**src/rtl/cory_rom_stream_pkg.sv**
```systemverilog
// Shared definitions for the ROM read streamer: FSM encoding and
// output buffer depth.
package cory_rom_stream_pkg;

    typedef enum logic [1:0] {
        ST_IDLE  = 2'd0,
        ST_RUN   = 2'd1,
        ST_DRAIN = 2'd2
    } state_t;

    // Two entries cover the single read in flight plus the word held at
    // the output, so a stalled consumer never loses a returning word.
    localparam int BUF_DEPTH = 2;

endpackage

```
**src/rtl/cory_rom_skid2.sv**
```systemverilog
// Two-entry FIFO of {last, data}. Entry 0 is the head and drives the
// stream outputs directly. Push and pop may coincide at any occupancy;
// the caller never pops when empty and never pushes when full.
module cory_rom_skid2
    import cory_rom_stream_pkg::*;
#(
    parameter int D = 8
) (
    input  logic         clk,
    input  logic         reset_n,
    input  logic         push,
    input  logic [D-1:0] push_data,
    input  logic         push_last,
    input  logic         pop,
    output logic [D-1:0] head_data,
    output logic         head_last,
    output logic [1:0]   count
);

    logic [D-1:0] tail_data;
    logic         tail_last;

    // Shift-register FIFO: head refills from the tail on pop.
    always_ff @(posedge clk or negedge reset_n) begin
        if (!reset_n) begin
            head_data <= '0;
            head_last <= 1'b0;
            tail_data <= '0;
            tail_last <= 1'b0;
            count     <= 2'd0;
        end else begin
            case ({push, pop})
                2'b10: begin
                    if (count == 2'd0) begin
                        head_data <= push_data;
                        head_last <= push_last;
                    end else if (count != 2'(BUF_DEPTH)) begin
                        tail_data <= push_data;
                        tail_last <= push_last;
                    end
                    count <= count + 2'd1;
                end
                2'b01: begin
                    head_data <= tail_data;
                    head_last <= tail_last;
                    count     <= count - 2'd1;
                end
                2'b11: begin
                    if (count == 2'd1) begin
                        head_data <= push_data;
                        head_last <= push_last;
                    end else begin
                        head_data <= tail_data;
                        head_last <= tail_last;
                        tail_data <= push_data;
                        tail_last <= push_last;
                    end
                end
                default: ;
            endcase
        end
    end

endmodule

```
**src/rtl/cory_rom_streamer.sv**
```systemverilog
// Read sequencer for a single-port ROM with a one-cycle registered read.
// Accepts {addr, len} commands and streams the words out with a last
// marker, buffering two words so backpressure costs no data.
module cory_rom_streamer
    import cory_rom_stream_pkg::*;
#(
    parameter int A = 8,
    parameter int D = 8,
    parameter int L = 8
) (
    input  logic         clk,
    input  logic         reset_n,
    input  logic         i_cmd_valid,
    input  logic [A-1:0] i_cmd_addr,
    input  logic [L-1:0] i_cmd_len,
    output logic         i_cmd_ready,
    output logic         o_rom_csn,
    output logic [A-1:0] o_rom_addr,
    input  logic [D-1:0] i_rom_rdata,
    output logic         o_dat_valid,
    output logic [D-1:0] o_dat_data,
    output logic         o_dat_last,
    input  logic         i_dat_ready,
    output logic         o_busy
);

    localparam int SIZE = 2 ** A;
    localparam logic [A-1:0] ADDR_LAST = A'(SIZE - 1);

    state_t       state;
    logic         cmd_ready;
    logic [A-1:0] next_addr;
    logic [A-1:0] last_addr;
    logic [L-1:0] remaining;
    logic         inflight;
    logic         inflight_last;
    logic [1:0]   buf_count;
    logic         pop;
    logic         issue;
    logic         issue_last;
    logic [2:0]   occ;

    // occ is the buffer occupancy after this cycle's pop, counting the
    // word already on its way back from the ROM.
    assign pop        = o_dat_valid & i_dat_ready;
    assign occ        = 3'(buf_count) + 3'(inflight) - 3'(pop);
    assign issue      = (state == ST_RUN) && (remaining != '0) && (occ < 3'(BUF_DEPTH));
    assign issue_last = issue && (remaining == L'(1));

    // Address is shown only while reading; otherwise the last issued
    // address is held so the ROM pins stay quiet.
    assign o_rom_csn   = ~issue;
    assign o_rom_addr  = issue ? next_addr : last_addr;
    assign o_dat_valid = (buf_count != 2'd0);
    assign i_cmd_ready = cmd_ready;
    assign o_busy      = (state != ST_IDLE);

    // Command FSM with address/remaining counters and read-in-flight flag.
    always_ff @(posedge clk or negedge reset_n) begin
        if (!reset_n) begin
            state         <= ST_IDLE;
            cmd_ready     <= 1'b0;
            next_addr     <= '0;
            last_addr     <= '0;
            remaining     <= '0;
            inflight      <= 1'b0;
            inflight_last <= 1'b0;
        end else begin
            inflight      <= issue;
            inflight_last <= issue_last;
            if (issue) begin
                last_addr <= next_addr;
                next_addr <= (next_addr == ADDR_LAST) ? '0 : next_addr + A'(1);
                remaining <= remaining - L'(1);
            end
            case (state)
                ST_IDLE: begin
                    cmd_ready <= 1'b1;
                    if (i_cmd_valid && cmd_ready) begin
                        next_addr <= i_cmd_addr;
                        remaining <= i_cmd_len;
                        if (i_cmd_len != '0) begin
                            state     <= ST_RUN;
                            cmd_ready <= 1'b0;
                        end
                    end
                end
                ST_RUN: begin
                    if (issue_last) begin
                        state <= ST_DRAIN;
                    end
                end
                ST_DRAIN: begin
                    // Leave once the final word is popped this cycle.
                    if (occ == 3'd0) begin
                        state     <= ST_IDLE;
                        cmd_ready <= 1'b1;
                    end
                end
                default: begin
                    state     <= ST_IDLE;
                    cmd_ready <= 1'b1;
                end
            endcase
        end
    end

    cory_rom_skid2 #(.D(D)) u_skid (
        .clk       (clk),
        .reset_n   (reset_n),
        .push      (inflight),
        .push_data (i_rom_rdata),
        .push_last (inflight_last),
        .pop       (pop),
        .head_data (o_dat_data),
        .head_last (o_dat_last),
        .count     (buf_count)
    );

endmodule

```
**config.mk**
```make
export PLATFORM = asap7
export DESIGN_NAME = cory_rom_streamer
export DESIGN_NICKNAME = d
export VERILOG_FILES = /design/src/rtl/cory_rom_stream_pkg.sv /design/src/rtl/cory_rom_skid2.sv /design/src/rtl/cory_rom_streamer.sv
export SDC_FILE = /design/constraint.sdc
export NUM_CORES = 1
export LEC_CHECK = 0
export BUFFER_PORTS_ARGS = -buffer_cell BUFx2_ASAP7_75t_R
export CAP_MARGIN = 20
export CORE_MARGIN = 1
export CORE_UTILIZATION = 38
export CORNER = BC
export DETAILED_ROUTE_END_ITERATION = 16
export GPL_ROUTABILITY_DRIVEN = 0
export GPL_TIMING_DRIVEN = 1
export PLACE_DENSITY_LB_ADDON = 0.15
export SLEW_MARGIN = 20
export SYNTH_ARGS = -nofsm -noshare
export SYNTH_HDL_FRONTEND = slang
export SYNTH_SLANG_ARGS = --single-unit
```
**constraint.sdc**
```tcl
# times in ps, capacitances in fF
create_clock -name clk -period 644 [get_ports clk]
set_input_delay 128.8 -clock clk [delete_from_list [all_inputs] [get_ports clk]]
set_output_delay 128.8 -clock clk [all_outputs]
set_load 2 [all_outputs]
```
==> results of run 1 <==
==> synthesized netlist by cell type (all sizes together) <==
master,instances
INV,36
OR3,3
AND2,8
AO32,3
OR4,5
XOR2,1
OA211,13
AOI21,12
XNOR2,5
AOI22,1
DFFASRHQN,49
OA22,1
AND5,3
NOR2,3
AOI211,1
AND4,6
AO21,30
TIEHI,1
OAI21,8
AO222,1
AND3,10
BUF,14
AOI221,1
AO22,1
NAND2,26
OA21,17
OR2,2
==> area by class of cell <==
type,instances,area (um2)
clock inverters,2,0.160
multi-input cells,161,16.7
flip-flops and latches,49,18.6
clock buffers,6,0.539
inverters,36,1.62
tie cells,49,2.14
repair buffers,48,3.50
well taps,72,2.10
fillers,565,51.8
==> worst max-delay path by stage <==
stage,slack (ps),from,to,depth (start not counted)
final,194,i_dat_ready,o_rom_addr[6],6
after CTS,196,i_dat_ready,o_rom_addr[6],6
after global routing,188,i_dat_ready,o_rom_addr[5],6
after floorplan,247,i_dat_ready,o_rom_addr[6],8
after global placement,199,i_dat_ready,o_rom_addr[6],6
after detailed placement,196,i_dat_ready,o_rom_addr[6],6
==> layer usage <==
layer / global-route usage (%) / routed length, um / vias up
M7: 0 / 0 / -
M6: 0 / 0 / 0
M5: 2.27 / 33 / 0
M4: 1.57 / 41 / 32
M3: 11.5 / 329 / 125
M2: 14.8 / 307 / 1467
M1: - / - / 1019
==> critical path: cells and delay by family <==
kind | cells | cell delay (ps)
buffers and inverters | 2 | 43
AND/OR/NAND/NOR | 2 | 74
AO/OA/AOI/OAI | 2 | 64
==> registers in the layout, summed over array words and instances, names as in the netlist <==
register	cells
u_skid.head_last	1
next_addr	8
last_addr	8
inflight	1
inflight_last	1
remaining	8
u_skid.tail_data	8
u_skid.count	2
u_skid.head_data	8
state	2
u_skid.tail_last	1
i_cmd_ready	1
==> per-stage QoR <==
stage	hold slack [ps]	setup WS, ps
after global routing	39.3	188
after CTS	38.4	196
after floorplan	38.0	247
after detailed placement	38.2	196
after global placement	38.0	199
final	38.2	194
==> cells by family after synthesis <==
group	synth area share (%)
AO/OA/AOI/OAI	25.1
XOR/XNOR	2.56
buffers and inverters	7.42
flip-flops	48.7
other	0.115
AND/OR/NAND/NOR	16.1
==> report_power, final <==
part,internal [mW],total [mW],switching [mW]
Clock,0.0197,0.0584,0.0387
Combinational,0.185,0.382,0.197
Sequential,0.200,0.253,0.0527
Total,0.405,0.693,0.288
==> flow_metrics.py, run 1 <==
metrics = {
    "critical_path": {
        "reg2reg_slack_ps": 347,
        "crit_path_frequent_cell": "BUFx2",
        "rr_endpoint": "remaining[0]$_DFF_PN0_",
        "path_class": "input port to primary output",
        "critPathCaptureType": "primary output",
        "start_kind": "input port",
        "crit_path_max_fanout": 21,
        "crit_slowest_cell": "NAND2x2",
        "slowest_delay_ps": 47,
        "r2r-start": "remaining[1]$_DFF_PN0_",
        "crit_chain": "BUFx2, OR2x2, AO22x2, NAND2x2, OA21x2, BUFx2",
        "rr_worst_depth": 6,
        "required_ps": 515,
        "crit_arrival_ps": 321,
    },
    "place": {
        "hpwl_um": 505,
        "place_area_um2": 44.6,
        "dp.cells": 415,
        "port_buffers": 48,
    },
    "logic_synthesis": {
        "synth_seq_area_share_pct": 48.7,
        "yosysWarnings": 1,
        "synth_area_um2": 38.1,
        "syn_area_per_cell_um2": 0.146,
        "yosysTopAreaCellShare_pct": 48.7,
        "netlist_instances": 261,
        "synth_area_leaders": "DFFASRHQNx1, AO21x1, NAND2x1",
        "synth_seq_cells": 49,
        "synthDistinctLibCells": 35,
        "yosys.area.top_type": "DFFASRHQNx1",
    },
    "clock_tree": {
        "hold_buffers": 0,
        "cts_tree": "done",
        "clk_latency_ps": 42,
        "cts_setup_buffers": 0,
        "cts-root-buf": "BUFx2",
        "cts_max_path_buffers": 2,
        "h-tree-depth": 2,
        "numCtsBuffers": 5,
        "clkSinkCount": 49,
        "cts_resized": 0,
        "clk_pin_slew_worst_paths_ps": 35,
    },
    "drt": {
        "num_vias": 2643,
        "dr.pass1.iters": 3,
        "totalWireLength_um": 712,
        "wl_per_cell_um": 1.68,
        "drtIter0Drc": 64,
        "detail-route-antenna-nets": 0,
        "drc": 0,
        "vias_per_cell": 6.25,
    },
    "floorplan": {
        "start_util_pct": 39.3,
        "die_h_um": 12.0,
        "die_w_um": 12.0,
        "ios": 49,
        "core_um2": 97.1,
        "dieArea_um2": 144,
        "rows": 36,
    },
    "global_routing": {
        "grt_pass1_wl_mm": 1.18,
        "grt_util_all_layers_pct": 6.11,
        "grt_overflow": 0,
        "grt_max_degree": 50,
        "grt_pass1_vias": 2479,
    },
    "timing": {
        "report.final.setup_viol": 0,
        "fin_crit_ps": 450,
        "worstMarginPinSlew_ps": 161,
        "rsz0062_at_grt": "no",
        "max_freq_ghz": 2.22,
        "maxSlewViolCount": 0,
        "finalClockSkew_ps": 4.55,
        "relSlewSlack_pct": 49.7,
        "fin_setup_tns_ps": 0,
        "hold_violations": 0,
        "min_period_over_period_pct": 69.9,
    },
    "power": {
        "ir_worst_vdd_mv": 4.09,
        "power_uw": 693,
        "powerDensity_nw_per_um2": 15300,
        "leakagePower_nw": 20.5,
    },
    "layout": {
        "final_common_cell": "BUFx2",
        "final_net_count": 378,
        "synthToLayoutAreaGrowth_pct": 18.9,
        "final_cell_mix": "BUFx2, DFFASRHQNx1, TIEHIx1, INVx1, AO21x1",
        "stdcell_area_um2": 45.3,
        "n_antenna_cell": 0,
        "final_layout_size_suffix_gt1_share_pct": 31.6,
        "post-route-util_pct": 46.7,
        "final_cells": 423,
    },
    "worst_hold_path": {
        "whs_path_depth": 1,
        "hp-class": "flip-flop to flip-flop",
        "min_from": "last_addr[3]$_DFF_PN0_",
        "hold_path_end": "last_addr[3]$_DFF_PN0_",
    },
    "job": {
        "maxCapViolCount": 0,
    },
    "status": {
        "outcome": "completed",
    },
}
No activity file was read; power rests on OpenSTA's default activity.
==> run 2, diff against run 1 <==
--- a/config.mk
+++ b/config.mk
@@ -5,6 +5,7 @@
 export SDC_FILE = /design/constraint.sdc
 export NUM_CORES = 1
 export LEC_CHECK = 0
+export ABC_AREA = 1
 export BUFFER_PORTS_ARGS = -buffer_cell BUFx2_ASAP7_75t_R
 export CAP_MARGIN = 20
 export CORE_MARGIN = 1
==> constraint.sdc (replaced) <==
# times in ps, capacitances in fF
create_clock -name clk -period 460 [get_ports clk]
set_input_delay 92 -clock clk [delete_from_list [all_inputs] [get_ports clk]]
set_output_delay 92 -clock clk [all_outputs]
set_load 2 [all_outputs]
==> flow_metrics.py, run 2 <==
metrics = {
    "timing": {
        "worstMarginPinSlew_ps": 178,
        "report.final.setup_viol": 0,
        "relSlewSlack_pct": 44.4,
        "hold_violations": 0,
        "fin_setup_tns_ps": 0,
        "min_period_over_period_pct": 80.6,
        "rsz0062_at_grt": "no",
        "finalClockSkew_ps": 5.81,
        "maxSlewViolCount": 0,
        "max_freq_ghz": 2.70,
        "fin_crit_ps": 371,
    },
    "layout": {
        "synthToLayoutAreaGrowth_pct": 16.8,
        "n_antenna_cell": 0,
        "final_cell_mix": "BUFx2, DFFASRHQNx1, TIEHIx1, NAND2x1, INVx1",
        "fillers": 584,
        "post-route-util_pct": 45.9,
        "final_net_count": 408,
        "final_layout_size_suffix_gt1_share_pct": 29.7,
        "final_common_cell": "BUFx2",
        "stdcell_area_um2": 49.3,
    },
    "logic_synthesis": {
        "synthDistinctLibCells": 29,
        "yosysMostFrequentCell": "DFFASRHQNx1",
        "synth_area_um2": 42.2,
        "synth_seq_cells": 49,
        "yosysTopAreaCellShare_pct": 44.0,
        "synthArstFlopShare_pct": 100,
        "synth_area_leaders": "DFFASRHQNx1, NAND2x1, AOI22x1",
        "syn_area_per_cell_um2": 0.147,
        "synth_flop_cell": "DFFASRHQNx1",
        "synth_seq_area_share_pct": 44.0,
        "synth_common_cells": "DFFASRHQNx1, NAND2x1, INVx1, NOR2x1, OA21x2",
        "yosys.area.top_type": "DFFASRHQNx1",
        "yosysWarnings": 1,
        "netlist_instances": 287,
    },
    "critical_path": {
        "crit_path_max_fanout": 27,
        "reg2reg_slack_ps": 207,
        "required_ps": 368,
        "crit_arrival_ps": 279,
        "start_kind": "flip-flop",
        "critPathCaptureType": "primary output",
        "path_class": "flip-flop to primary output",
    },
    "clock_tree": {
        "cts_tree": "done",
        "cts-root-buf": "BUFx2",
        "numCtsBuffers": 5,
        "hold_buffers": 0,
        "cts_resized": 0,
        "cts_max_path_buffers": 2,
        "clkSinkCount": 49,
        "clk_pin_slew_worst_paths_ps": 37,
        "h-tree-depth": 2,
        "clk_latency_ps": 46,
        "cts_setup_buffers": 0,
    },
    "floorplan": {
        "die_w_um": 12.5,
        "start_util_pct": 39.3,
        "dieArea_um2": 157,
        "die_h_um": 12.5,
        "rows": 38,
        "core_um2": 107,
        "ios": 49,
    },
    "global_routing": {
        "grt_pass1_vias": 2633,
        "grt_util_all_layers_pct": 6.14,
        "grt_max_degree": 50,
        "grt_pass1_wl_mm": 1.22,
        "grt_use_m4_pct": 2.34,
        "grt_overflow": 0,
        "use_m3_pct": 12.1,
        "gr-max-usage-layer": "M2",
        "m2_usage_pct": 13.7,
    },
    "drt": {
        "num_vias": 2688,
        "detail-route-antenna-nets": 0,
        "vias_per_cell": 5.88,
        "dr.pass1.iters": 4,
        "totalWireLength_um": 741,
        "wl_per_cell_um": 1.62,
        "wl_m4_um": 56,
        "drtIter0Drc": 68,
        "wl_m2_um": 300,
        "drc": 0,
        "dr_wl_m3_um": 353,
    },
    "worst_hold_path": {
        "hp-class": "flip-flop to flip-flop",
    },
    "place": {
        "port_buffers": 48,
        "hpwl_um": 534,
        "place_area_um2": 48.6,
    },
    "power": {
        "leakagePower_nw": 23.1,
        "power_mw": 1.03,
        "ir_worst_vdd_mv": 5.63,
        "powerDensity_nw_per_um2": 21000,
    },
    "job": {
        "maxCapViolCount": 0,
    },
    "status": {
        "outcome": "completed",
    },
}
==> run 2: cell types whose count changed after synthesis, moves of 6 or more <==
| cell | delta |
|---|---|
| NAND2x1 | +22 |
| NOR2x1 | +20 |
| AO21x1 | -15 |
| AOI22x1 | +15 |
| OA211x2 | -13 |
| AND3x1 | -9 |
| XOR2x2 | +9 |
| OAI21x1 | +7 |
| NOR2x2 | +6 |
==> run 2: power breakdown <==
part	switching (mW)	internal, mW
Sequential	0.0709	0.272
Clock	0.0606	0.0208
Combinational	0.347	0.262
Total	0.479	0.555
==> run 2: cell families (layout without fill, tap and decap cells) <==
logic type	Yosys count	after routing	synth area share, %
AND/OR/NAND/NOR	95	95	21.9
other	1	49	0.104
flip-flops	49	49	44.0
XOR/XNOR	10	10	3.80
AO/OA/AOI/OAI	82	82	22.3
buffers and inverters	50	96	7.84
==> run 2: worst paths after layout <==
check,startpoint,to,depth (start not counted)
setup / recovery,u_skid.count[0]$_DFFE_PN0P_,o_rom_addr[4],7
setup reg to reg,u_skid.count[0]$_DFFE_PN0P_,next_addr[4]$_DFF_PN0_,7
hold reg to reg,u_skid.head_data[6]$_DFFE_PN0P_,u_skid.head_data[6]$_DFFE_PN0P_,1
hold / removal,u_skid.head_data[6]$_DFFE_PN0P_,u_skid.head_data[6]$_DFFE_PN0P_,1
min in group asynchronous,reset_n,u_skid.tail_data[1]$_DFFE_PN0P_,1
max in group asynchronous,reset_n,last_addr[2]$_DFF_PN0_,1
==> run 2: area by class of cell <==
class	instances	area, um2	area share (%)
Tap cell	76	2.22	4.50
Tie cell	49	2.14	4.35
Timing Repair Buffer	48	3.50	7.10
Clock buffer	5	0.365	0.739
Inverter	40	1.94	3.93
Clock inverter	3	0.292	0.592
Multi-Input combinational cell	187	20.3	41.1
Sequential cell	49	18.6	37.7
==> run 2: per-layer routing <==
layer | part of all wire, % | vias to the layer above
M7 | 0 | -
M5 | 4.2 | 0
M6 | 0 | 0
M2 | 40 | 1517
M4 | 7.6 | 25
M1 | - | 1056
M3 | 48 | 90
==> run 2: per-stage QoR <==
| stage | hold WS, ps | setup slack [ps] | instances |
|---|---|---|---|
| 3_3_place_gp | 39.5 | 100 | 449 |
| 5_1_grt | 40.8 | 73.4 | 457 |
| 2_1_floorplan | 38.3 | 168 | 335 |
| 3_5_place_dp | 39.6 | 97.9 | 449 |
| 4_1_cts | 39.5 | 89.2 | 457 |
| 6_report | 39.4 | 89.2 | 457 |
==> run 2: worst max-delay path, cell delays in order (launching register included) <==
cell	delay (ps)
DFFASRHQNx1	77
NOR2x2	17
AOI21x1	15
OAI21x1	13
NOR2x2	47
NOR2x1	16
AO21x1	20
BUFx2	17
